==> src/rtl/axi_lite_master_arbiter.sv <==
// Round-robin share of one AXI4-Lite master port among NUM_REQ requesters, one transaction in flight.
// Latency: grant T, AW/W or AR at T+1, B/R at T+2, rsp_valid at T+3; AXI valids and payload held until ready.
module axi_lite_master_arbiter #(
  parameter int NUM_REQ = 2
) (
  input  logic                  aclk,
  input  logic                  areset,
  input  logic [NUM_REQ-1:0]    req_valid,
  output logic [NUM_REQ-1:0]    req_ready,
  input  logic [NUM_REQ-1:0]    req_write,
  input  logic [NUM_REQ*32-1:0] req_addr,
  input  logic [NUM_REQ*32-1:0] req_wdata,
  input  logic [NUM_REQ*4-1:0]  req_wstrb,
  output logic [NUM_REQ-1:0]    rsp_valid,
  output logic [31:0]           rsp_rdata,
  output logic [1:0]            rsp_resp,
  output logic [31:0]           awaddr,
  output logic                  awvalid,
  input  logic                  awready,
  output logic [31:0]           wdata,
  output logic [3:0]            wstrb,
  output logic                  wvalid,
  input  logic                  wready,
  input  logic [1:0]            bresp,
  input  logic                  bvalid,
  output logic                  bready,
  output logic [31:0]           araddr,
  output logic                  arvalid,
  input  logic                  arready,
  input  logic [31:0]           rdata,
  input  logic [1:0]            rresp,
  input  logic                  rvalid,
  output logic                  rready
);

  localparam int GW = (NUM_REQ > 1) ? $clog2(NUM_REQ) : 1;

  typedef enum logic [2:0] {IDLE, WR_REQ, WR_RESP, RD_REQ, RD_DATA, RESP} state_t;

  state_t          state, state_nxt;
  logic [GW-1:0]   rr_ptr, gnt, pick, pick_nxt;
  logic            found;
  logic [31:0]     addr_q, wdata_q, rdata_q;
  logic [3:0]      wstrb_q;
  logic [1:0]      resp_q;
  logic            aw_done, w_done;

  // Rotating priority scan starting at rr_ptr.
  always_comb begin
    int            idx;
    logic [GW-1:0] idx_g;
    idx      = 0;
    idx_g    = '0;
    found    = 1'b0;
    pick     = '0;
    pick_nxt = '0;
    for (int i = 0; i < NUM_REQ; i++) begin
      idx = int'(rr_ptr) + i;
      if (idx >= NUM_REQ) idx = idx - NUM_REQ;
      idx_g = GW'(idx);
      if (!found && req_valid[idx_g]) begin
        found    = 1'b1;
        pick     = idx_g;
        pick_nxt = (idx + 1 == NUM_REQ) ? '0 : GW'(idx + 1);
      end
    end
  end

  always_comb begin
    state_nxt = state;
    req_ready = '0;
    case (state)
      IDLE: begin
        if (found) begin
          req_ready = NUM_REQ'(1) << pick;
          state_nxt = req_write[pick] ? WR_REQ : RD_REQ;
        end
      end
      WR_REQ:  if ((aw_done || awready) && (w_done || wready)) state_nxt = WR_RESP;
      WR_RESP: if (bvalid) state_nxt = RESP;
      RD_REQ:  if (arready) state_nxt = RD_DATA;
      RD_DATA: if (rvalid) state_nxt = RESP;
      RESP:    state_nxt = IDLE;
      default: state_nxt = IDLE;
    endcase
  end

  always_ff @(posedge aclk) begin
    if (areset) state <= IDLE;
    else        state <= state_nxt;
  end

  always_ff @(posedge aclk) begin
    if (areset) begin
      rr_ptr  <= '0;
      gnt     <= '0;
      addr_q  <= '0;
      wdata_q <= '0;
      wstrb_q <= '0;
      rdata_q <= '0;
      resp_q  <= '0;
      aw_done <= 1'b0;
      w_done  <= 1'b0;
    end else begin
      case (state)
        IDLE: begin
          if (found) begin
            gnt     <= pick;
            rr_ptr  <= pick_nxt;
            addr_q  <= req_addr[32*pick +: 32];
            wdata_q <= req_wdata[32*pick +: 32];
            wstrb_q <= req_wstrb[4*pick +: 4];
            aw_done <= 1'b0;
            w_done  <= 1'b0;
          end
        end
        WR_REQ: begin
          if (awready) aw_done <= 1'b1;
          if (wready)  w_done  <= 1'b1;
        end
        WR_RESP: begin
          if (bvalid) begin
            resp_q  <= bresp;
            rdata_q <= '0;
          end
        end
        RD_DATA: begin
          if (rvalid) begin
            resp_q  <= rresp;
            rdata_q <= rdata;
          end
        end
        default: ;
      endcase
    end
  end

  // Each write channel drops its valid once its own handshake has landed.
  assign awvalid   = (state == WR_REQ) && !aw_done;
  assign wvalid    = (state == WR_REQ) && !w_done;
  assign bready    = (state == WR_RESP);
  assign arvalid   = (state == RD_REQ);
  assign rready    = (state == RD_DATA);
  assign awaddr    = addr_q;
  assign araddr    = addr_q;
  assign wdata     = wdata_q;
  assign wstrb     = wstrb_q;
  assign rsp_valid = (state == RESP) ? (NUM_REQ'(1) << gnt) : '0;
  assign rsp_rdata = rdata_q;
  assign rsp_resp  = resp_q;

endmodule
==> config.mk <==
export PLATFORM = ihp-sg13g2
export DESIGN_NAME = axi_lite_master_arbiter
export DESIGN_NICKNAME = d
export VERILOG_FILES = /design/src/rtl/axi_lite_master_arbiter.sv
export SDC_FILE = /design/constraint.sdc
export NUM_CORES = 1
export LEC_CHECK = 0
export ABC_CLOCK_PERIOD_IN_PS = 1800
export BUFFER_PORTS_ARGS = -buffer_cell sg13g2_buf_1
export CORE_MARGIN = 17
export CORE_UTILIZATION = 30
export DETAILED_ROUTE_END_ITERATION = 10
export MAX_ROUTING_LAYER = Metal4
export PLACE_DENSITY_LB_ADDON = 0.15
export SLEW_MARGIN = 20
export SYNTH_ARGS = -nofsm -noshare
export SYNTH_HDL_FRONTEND = slang
export SYNTH_SLANG_ARGS = --single-unit
==> constraint.sdc <==
create_clock -name aclk -period 1.8 [get_ports aclk]
set_input_delay 0.45 -clock aclk [delete_from_list [all_inputs] [get_ports aclk]]
set_output_delay 0.45 -clock aclk [all_outputs]
set_load 0.02 [all_outputs]
==> ihp-sg13g2_excerpts/config.mk <==
# Some lines of ihp-sg13g2/config.mk
# The design's config.mk overrides what is set with ?=.
export DONT_USE_CELLS += \
sg13g2_lgcp_1 \
sg13g2_sighold \
sg13g2_slgcp_1 \
sg13g2_dfrbp_2
export MIN_ROUTING_LAYER    ?= Metal2
export MAX_ROUTING_LAYER    ?= Metal5
==> ihp-sg13g2_excerpts/tech.lef <==
# Some lines of ihp-sg13g2/lef/sg13g2_tech.lef
LAYER Metal1
  TYPE ROUTING ;
  DIRECTION HORIZONTAL ;
  PITCH 0.42 ;
  WIDTH 0.16 ;
END Metal1
LAYER Metal2
  TYPE ROUTING ;
  DIRECTION VERTICAL ;
  PITCH 0.48 ;
  WIDTH 0.20 ;
END Metal2
LAYER Metal3
  TYPE ROUTING ;
  DIRECTION HORIZONTAL ;
  PITCH 0.42 ;
  WIDTH 0.20 ;
END Metal3
LAYER Metal4
  TYPE ROUTING ;
  DIRECTION VERTICAL ;
  PITCH 0.48 ;
  WIDTH 0.20 ;
END Metal4
LAYER Metal5
  TYPE ROUTING ;
  DIRECTION HORIZONTAL ;
  PITCH 0.42 ;
  WIDTH 0.20 ;
END Metal5
# Some lines of ihp-sg13g2/lef/sg13g2_stdcell.lef
SITE CoreSite
  CLASS CORE ;
  SIZE 0.48 BY 3.78 ;
END CoreSite
==> ihp-sg13g2_excerpts/setRC.tcl <==
# Some lines of ihp-sg13g2/setRC.tcl
# Resistance in kohm and capacitance in pF, per um of wire. Final timing uses extracted values instead.
set_layer_rc -layer Metal2 -resistance 2.53519E-03 -capacitance 1.69121E-04
set_layer_rc -layer Metal3 -resistance 1.54329E-03 -capacitance 1.82832E-04
set_layer_rc -layer Metal4 -resistance 6.31424E-04 -capacitance 1.66454E-04
set_layer_rc -layer Metal5 -resistance 6.84051E-04 -capacitance 8.57431E-05
set_wire_rc -signal -resistance 2.07259E-03 -capacitance 1.73072E-04
set_wire_rc -clock -resistance 2.48603E-03 -capacitance 1.44812E-04
==> ihp-sg13g2_excerpts/cells.lib <==
/* Parts of the Liberty data used for synthesis and timing (excerpt, values as in the source).
   Cells: for some kinds of gate, the type with the most total area after synthesis. It also covers
   part of the worst setup path after layout. Delay tables are given for some arcs of that path, cut
   to the rows and columns near its slews and loads. Further tables are examples, with their first
   few index points only. Other cells, attributes and tables are omitted. */
/* ihp-sg13g2/lib/sg13g2_stdcell_typ_1p20V_25C.lib */
library (sg13g2_stdcell_typ_1p20V_25C) {
  delay_model : table_lookup;
  capacitive_load_unit (1,pf);
  leakage_power_unit : "1pW";
  time_unit : "1ns";
  voltage_unit : "1V";
  nom_temperature : 25;
  nom_voltage : 1.2;
  operating_conditions (sg13g2_stdcell_typ_1p20V_25C) {
    process : 1;
    temperature : 25;
    voltage : 1.2;
  }
  lu_table_template (TIMING_DELAY_7x7ds1) {
    variable_1 : input_net_transition;
    variable_2 : total_output_net_capacitance;
  }
  power_lut_template (passive_POWER_7x1ds1) {
    variable_1 : input_transition_time;
  }
  cell (sg13g2_and3_1) {
    area : 12.7008;
    cell_leakage_power : 146.662;
    pin (X) {
      direction : "output";
      function : "(A*B*C)";
      max_capacitance : 0.3;
    }
    pin (A) {
      direction : "input";
      capacitance : 0.00253572;
    }
    pin (B) {
      direction : "input";
      capacitance : 0.00251441;
    }
    pin (C) {
      direction : "input";
      capacitance : 0.00252248;
    }
  }
  cell (sg13g2_buf_1) {
    area : 7.2576;
    pin (X) {
      direction : "output";
      function : "A";
      max_capacitance : 0.3;
      timing () {
        related_pin : "A";
        timing_sense : positive_unate;
        timing_type : combinational;
        cell_rise (TIMING_DELAY_7x7ds1) {
          index_1 ("0.174, 0.3294, 0.6408");
          index_2 ("0.001, 0.0234, 0.039, 0.0648");
          values ( \
            "0.103788, 0.170779, 0.214343, 0.286279", \
            "0.132908, 0.202704, 0.246186, 0.317797", \
            "0.172056, 0.249008, 0.292117, 0.363637" \
          );
        }
      }
    }
    pin (A) {
      direction : "input";
      capacitance : 0.00226339;
    }
  }
  cell (sg13g2_dfrbpq_1) {
    area : 48.9888;
    cell_leakage_power : 510.516;
    pin (Q) {
      direction : "output";
      function : "IQ";
      max_capacitance : 0.3;
      timing () {
        related_pin : "CLK";
        timing_sense : non_unate;
        timing_type : rising_edge;
        cell_fall (TIMING_DELAY_7x7ds1) {
          index_1 ("0.0186, 0.0966, 0.174");
          index_2 ("0.039, 0.0648, 0.108");
          values ( \
            "0.243731, 0.300859, 0.396453", \
            "0.281603, 0.338701, 0.434144", \
            "0.306819, 0.363899, 0.459339" \
          );
        }
      }
    }
    pin (CLK) {
      direction : "input";
      capacitance : 0.00276968;
      internal_power () {
        rise_power (passive_POWER_7x1ds1) {
          index_1 ("0.0186, 0.0966, 0.174");
          values ( \
            "0.0110468, 0.0106605, 0.0106869" \
          );
        }
      }
    }
    pin (D) {
      direction : "input";
      capacitance : 0.00141962;
    }
    pin (RESET_B) {
      direction : "input";
      capacitance : 0.00508666;
    }
    ff (IQ,IQN) {
      clear : "RESET_B'";
      clocked_on : "CLK";
      next_state : "D";
    }
  }
  cell (sg13g2_nor3_2) {
    area : 16.3296;
    cell_leakage_power : 185.71;
    pin (Y) {
      direction : "output";
      function : "!(A+B+C)";
      max_capacitance : 0.6;
      timing () {
        related_pin : "B";
        timing_sense : negative_unate;
        timing_type : combinational;
        cell_rise (TIMING_DELAY_7x7ds1) {
          index_1 ("0.0966, 0.174");
          index_2 ("0.001, 0.0468");
          values ( \
            "0.0892436, 0.298488", \
            "0.103805, 0.324675" \
          );
        }
      }
    }
    pin (A) {
      direction : "input";
      capacitance : 0.00575969;
    }
    pin (B) {
      direction : "input";
      capacitance : 0.0057518;
    }
    pin (C) {
      direction : "input";
      capacitance : 0.00557185;
    }
  }
  cell (sg13g2_or3_1) {
    area : 12.7008;
    pin (X) {
      direction : "output";
      function : "(A+B+C)";
      max_capacitance : 0.3;
      timing () {
        related_pin : "A";
        timing_sense : positive_unate;
        timing_type : combinational;
        cell_fall (TIMING_DELAY_7x7ds1) {
          index_1 ("0.0966, 0.174");
          index_2 ("0.001, 0.0234, 0.039");
          values ( \
            "0.159973, 0.235072, 0.273302", \
            "0.178827, 0.255109, 0.293378" \
          );
        }
      }
    }
    pin (A) {
      direction : "input";
      capacitance : 0.00259423;
    }
    pin (B) {
      direction : "input";
      capacitance : 0.00252763;
    }
    pin (C) {
      direction : "input";
      capacitance : 0.00240308;
    }
  }
}
# Yosys cells after proc, flatten, opt, wreduce, memory -nomap -nowiden
# Index checks and enable logic that the tools add are counted.
word_totals:
  in_bits: 183
  regBits: 109
  out_inout_bits: 143
  elab_cells: 93
classes:
  reduce_logical: 17
  n_eq_ne: 14
  n_mux: 37
  add_sub_neg: 5
  magnitude_cmp: 5
  shift: 5
op_table:
  columns: ["cell", "n"]
  rows:
  - ["32-bit two-way mux", 4]
  - ["64-bit by 7-bit variable part select with 32-bit output", 2]
  - ["32-bit by 2-bit adder with 32-bit output, second input constant", 2]
  - ["32-bit by 3-bit == test with 1-bit output, second input constant", 2]
  - ["32-bit one-hot mux with 2 select lines", 1]
  - ["1-bit two-way mux", 17]
  - ["3-bit two-way mux", 5]
  - ["3-bit one-hot mux with 5 select lines", 1]
  - ["2-bit two-way mux", 6]
  - ["2-bit inequality test, second input constant", 6]
  - ["3-bit AND reduction", 3]
  - ["8-bit by 4-bit variable part select with 4-bit output", 1]
  - ["3-bit by 2-bit == test with 1-bit output, second input constant", 2]
  - ["3-bit == test, second input constant", 2]
  - ["1-bit by 2-bit less-than comparator with 1-bit output, second input constant", 3]
  - ["5-bit AND reduction", 1]
  - ["1-bit logical AND", 4]
  - ["1-bit one-hot mux with 2 select lines", 2]
  - ["2-bit one-hot mux with 2 select lines", 1]
  - ["2-bit nonzero test", 2]
  - ["1-bit by 1-bit << shifter with 2-bit output, first input constant", 2]
  - ["3-bit by 1-bit == test with 1-bit output, second input constant", 1]
  - ["1-bit zero test", 3]
  - ["3-bit zero test", 1]
  - ["other kinds (8)", 9]

# Logic depth before layout (Yosys ltp)
depth:
  word_depth: 13
  depth_mapped: 8
  depth_no_buf: 4

# Worst setup path after synthesis
# No wires, ideal clock.
synth_path:
  path_type: "input-to-output"
  from: "in req_valid[1]"
  to: "out req_ready[1]"
  t_arrival_ns: 0.938
  cell_stages: 4
  slack_ns: 0.412
  path_buffers: 2
  path_cell_list: "buf_2 > inv_2 > nor3_2 > buf_8"
synth_via:
  elab_chain_cells: 9
  word_cells_on_any_way: 13
synth_lines:
  columns: ["element", "line", "rtl"]
  rows:
  - ["from (decl)", "8", "input logic [NUM_REQ-1:0] req_valid,"]
  - ["1-bit two-way mux (implied by the code) (2 in series)", "61", "if (!found && req_valid[idx_g]) begin"]
  - ["1-bit two-way mux", "61", null]
  - ["1-bit zero test", "61", null]
  - ["1-bit logical AND", "61", null]
  - ["1-bit two-way mux", "61", null]
  - ["1-bit by 1-bit << shifter with 2-bit output", "75", "req_ready = NUM_REQ'(1) << pick;"]
  - ["2-bit two-way mux (*)", "74", "if (found) begin"]
  - ["2-bit two-way mux (*)", "72", "case (state)"]
  - ["to (decl)", "9", "output logic [NUM_REQ-1:0] req_ready,"]
# Every way passes the cells marked *; elsewhere a longest branch is shown, timed or not. The select of a mux whose other input is x is not followed.

# Final worst setup path
layout_path:
  from: "reg state[2]"
  to: "out req_ready[0]"
layout_via:
  elab_chain_cells: 2
layout_lines:
  columns: ["element", "line", "rtl"]
  rows:
  - ["from (decl)", "40", "state_t state, state_nxt;"]
  - ["from (signal assigned)", "90", "else state <= state_nxt;"]
  - ["3-bit zero test", "72", null]
  - ["2-bit two-way mux", "72", null]
# Every way passes these cells.

# Use of the excerpt's cells after synthesis
synth_cell_usage:
  columns: ["lib_cell", "n", "area_um2"]
  rows:
  - ["dfrbpq_1", 109, 5339.8]
  - ["nor3_2", 46, 751.2]
  - ["and3_1", 43, 546.1]
  - ["buf_1", 61, 442.7]
  - ["or3_1", 1, 12.7]
  - ["other types (28)", 460, 4379.1]
  - ["total", 720, 11471.5]

# Slew, load and delay along the final worst setup path
# Extracted parasitics: loads include the wires, and delays are computed at the effective capacitance, not at the whole load.
layout_path_start:
  path_type: "reg-to-output"
  launch_clk_at_ns: 0.3014
layout_path_arcs:
  columns: ["lib_cell", "arc", "edge_in_out", "wire_delay_in_ns", "in_slew_ns", "fanout", "load_pF", "cell_delay_ns"]
  rows:
  - ["dfrbpq_1", "CLK to Q", "rise to fall", 0.0000, 0.0325, 8, 0.0419, 0.2564]
  - ["or3_1", "A to X", "fall to fall", 0.0007, 0.1332, 4, 0.0249, 0.2481]
  - ["nor3_2", "B to Y", "fall to rise", 0.0002, 0.0972, 5, 0.0337, 0.2383]
  - ["buf_1", "A to X", "rise to rise", 0.0010, 0.2395, 1, 0.0266, 0.1930]
layout_capture:
  t_arrival_ns: 1.2396
  t_required_ns: 1.3500
  slack_ns: 0.1104

==> flow_summary.json <==
{
  "clk_path_buf_depth": 2,
  "slew_headroom": 0.886,
  "postRouteAntennaNets": 0,
  "worst-setup-path-type": "reg -> out",
  "fp-row-count": 51,
  "fp.dieH_um": 230,
  "register_area_share_after_synthesis": 0.465,
  "tns_setup_ns": 0,
  "worstReg2RegStart": "state[2]",
  "outcome": "finished with violations",
  "design.final.nets": 1355,
  "timing.critical_path.from": "state[2]",
  "switchingPower_mw": 3.12,
  "hold_path_startpoint": "araddr[27]",
  "fin_worst_skew_ns": 0.00284,
  "syn-cell-area_mm2": 0.0115,
  "timing.final.crit_period_ns": 1.69,
  "netlist_top_cells_area": "dfrbpq_1 47%, nor3_2 6.5%, and3_1 4.8%",
  "crit_path_cell_trace": "or3_1 > nor3_2 > buf_1",
  "die_span_in_x_um": 230,
  "power_frac_clock": 0.212,
  "setup_violations": 0,
  "route.detailed.wl_per_inst_um": 27.5,
  "cts_root_buf": "buf_8",
  "diodes": 0,
  "worst_path_dominant_cell_family": "simple AND/OR/NAND/NOR gates",
  "synthXorXnorAreaFrac": 0,
  "powerDensity_mw_per_mm2": 652,
  "violations": "max-fanout violations",
  "wire_length_after_detailed_routing_mm": 32.3,
  "crit_path_max_fanout": 8,
  "switching_share": 0.318,
  "top_usage_layer": "Metal2",
  "grt_start_max_net_pins": 17,
  "final_layout_size_suffix_gt1_frac": 0.0725,
  "final_max_slew_viol_count": 0,
  "cts_repair_resize_count": 0,
  "critPathRequiredTime_ns": 1.35,
  "final.period_utilization": 0.939,
  "critPathSlowestCell": "dfrbpq_1",
  "cts.reportedPaths.clkPinSlew_ns": 0.03,
  "postSynthAreaPerCell_um2": 15.9,
  "place.port_buffers": 325,
  "synth.mux.area_fraction": 0.00474,
  "clock_latency_ns": 0.30,
  "yosys.area_share.simple": 0.259,
  "slowest_delay_ns": 0.26,
  "worstSetupStartpointType": "register",
  "tritoncts": "done",
  "cts_post_setup_buffers_inserted": 0,
  "worst_ep_arrival_ns": 1.24,
  "floorplan.initialDensity": 0.305,
  "drv_fanout": 1,
  "end_kind": "primary output",
  "grt_overflow_total": 0,
  "ys.warnings.count": 1,
  "core_area_mm2": 0.0376,
  "synth_largest_area_cell": "dfrbpq_1",
  "cts_num_sinks": 109,
  "comb_power_share": 0.334,
  "areaGrowthSynthToFinish_pct": 31.2,
  "drt-vias-per-instance": 5.21,
  "synthCells": 720,
  "rsz0062_at_grt": "false",
  "tap_cells": 0,
  "metal4WireLength_um": 282,
  "grt_first_pass_wirelength_mm": 46.6,
  "internal_power_mw": 6.69,
  "place_congestion": 0.765,
  "critical_path_buf_inv_count": 1,
  "leading_cell_types_in_the_layout_fill_and_taps_excluded": "407 x buf_1, 109 x dfrbpq_1, 109 x tiehi",
  "ir_drop_worst_vdd_v": 0.00881,
  "postSynthRegisterBits": 109,
  "detail_route.first_pass.iterations": 4,
  "worst_hold_path_type": "reg -> reg",
  "overall_routing_resource_usage": 0.109,
  "post_synth_num_cell_types": 33,
  "actual_slew_at_the_worst_max_slew_pin_ns": 0.285,
  "fmax_mhz": 592,
  "largest_family_of_logic_cells_by_synthesized_area": "simple AND/OR/NAND/NOR gates",
  "leakage_nw": 1450,
  "grt_util_metal2": 0.177,
  "dr_total_vias": 6112,
  "max_cap_viol_count": 0,
  "post_cts_hold_buffer_count": 0,
  "dieArea_mm2": 0.0527,
  "netlist.area_leader.share": 0.465,
  "detailroute.wirelength.metal3_mm": 16.2,
  "detailedPlace.worstSlack_ns": 0.175,
  "post-dp-hpwl_mm": 27.1,
  "design.portCount": 326,
  "final_common_cell": "buf_1",
  "finalHoldViolations": 0,
  "antenna_found_initial": 0,
  "grt_use_metal4": 0.000248,
  "final_critical_path_setup_slack_ns": 0.110,
  "fillerInstances": 2478,
  "first_global_vias": 6598,
  "metal3_usage": 0.143,
  "power_frac_seq": 0.454,
  "metal2_length_mm": 15.8,
  "tritoncts.num_buffers": 17,
  "drt_iter0_markers": 252,
  "cts.htree.levels": 4,
  "post-route-drc-count": 0,
  "fraction_of_the_mapped_netlist_area_in_compound_gates": 0.152
}
layout make-up:
class	count	area, um2	share of cell area
Clock buffer	17	749	0.0498
Clock inverter	3	16.3	0.00108
Inverter	45	249	0.0165
Multi-Input combinational cell	466	4770	0.317
Sequential cell	109	5340	0.355
Tie cell	109	791	0.0526
Timing Repair Buffer	424	3130	0.208
power groups by stage:
stage	sequential [mW]	combinational (mW)	clock, mW
4_1_cts	4.47	3.32	2.14
3_3_place_gp	4.50	3.31	0
5_1_grt	4.53	3.62	2.24
3_5_place_dp	4.50	3.31	0
6_report	4.46	3.28	2.08
2_1_floorplan	4.74	2.33	0
sequential cells by signal, summed over array words and instances, names as in the netlist:
signal     cells
gnt            1
rr_ptr         1
wdata         32
state          3
aw_done        1
araddr        32
wstrb          4
w_done         1
rsp_rdata     32
rsp_resp       2
cells in the mapped netlist (all sizes together):
cell and count:
dfrbpq 109, inv 45, nand3b 1, nor2 60, a21o 36, tiehi 1
and2 4, a22oi 24, and3 43, or4 1, and4 3, or2 2
nand2b 5, nand3 45, or3 1, mux2 3, nor3 51, a21oi 59
buf 99, o21ai 46, nand2 66, nor4 5, nor2b 6, a221oi 5
stage by stage:
step	cell area [um2]	std cells	power, mW	utilization	hold slack [ns]
final	15100	1173	9.81	0.401	0.289
after floorplan	12300	828	7.08	-	0.278
after global routing	15100	1173	10.4	0.401	0.284
after detailed placement	14300	1153	7.81	0.380	0.285
after global placement	14300	1153	7.81	0.380	0.282
after CTS	15000	1173	9.93	0.401	0.282
final timing paths:
kind	slack, ns	end	cells past startpoint
min reg2reg	0.29	araddr[27]	2
min	0.29	araddr[27]	2
max reg2reg	0.41	rsp_rdata[7]	6
max	0.11	req_ready[0]	3
worst min-delay path: stages, from the launching register on:
cell	delay, ns
dfrbpq_1	0.18
nand2_1	0.04
nand2_1	0.04
kinds of logic after synthesis:
logic type,after synthesis
mux,3
flops,109
compound gates,170
simple gates,293
other cells,1
buf+inv,144
metal layers:
layer | share of wire | vias up
Metal5 | 0 | -
Metal4 | 0.0087 | 0
Metal3 | 0.50 | 57
Metal2 | 0.49 | 2744
Metal1 | - | 3311
(Power assumes the default switching activity.)
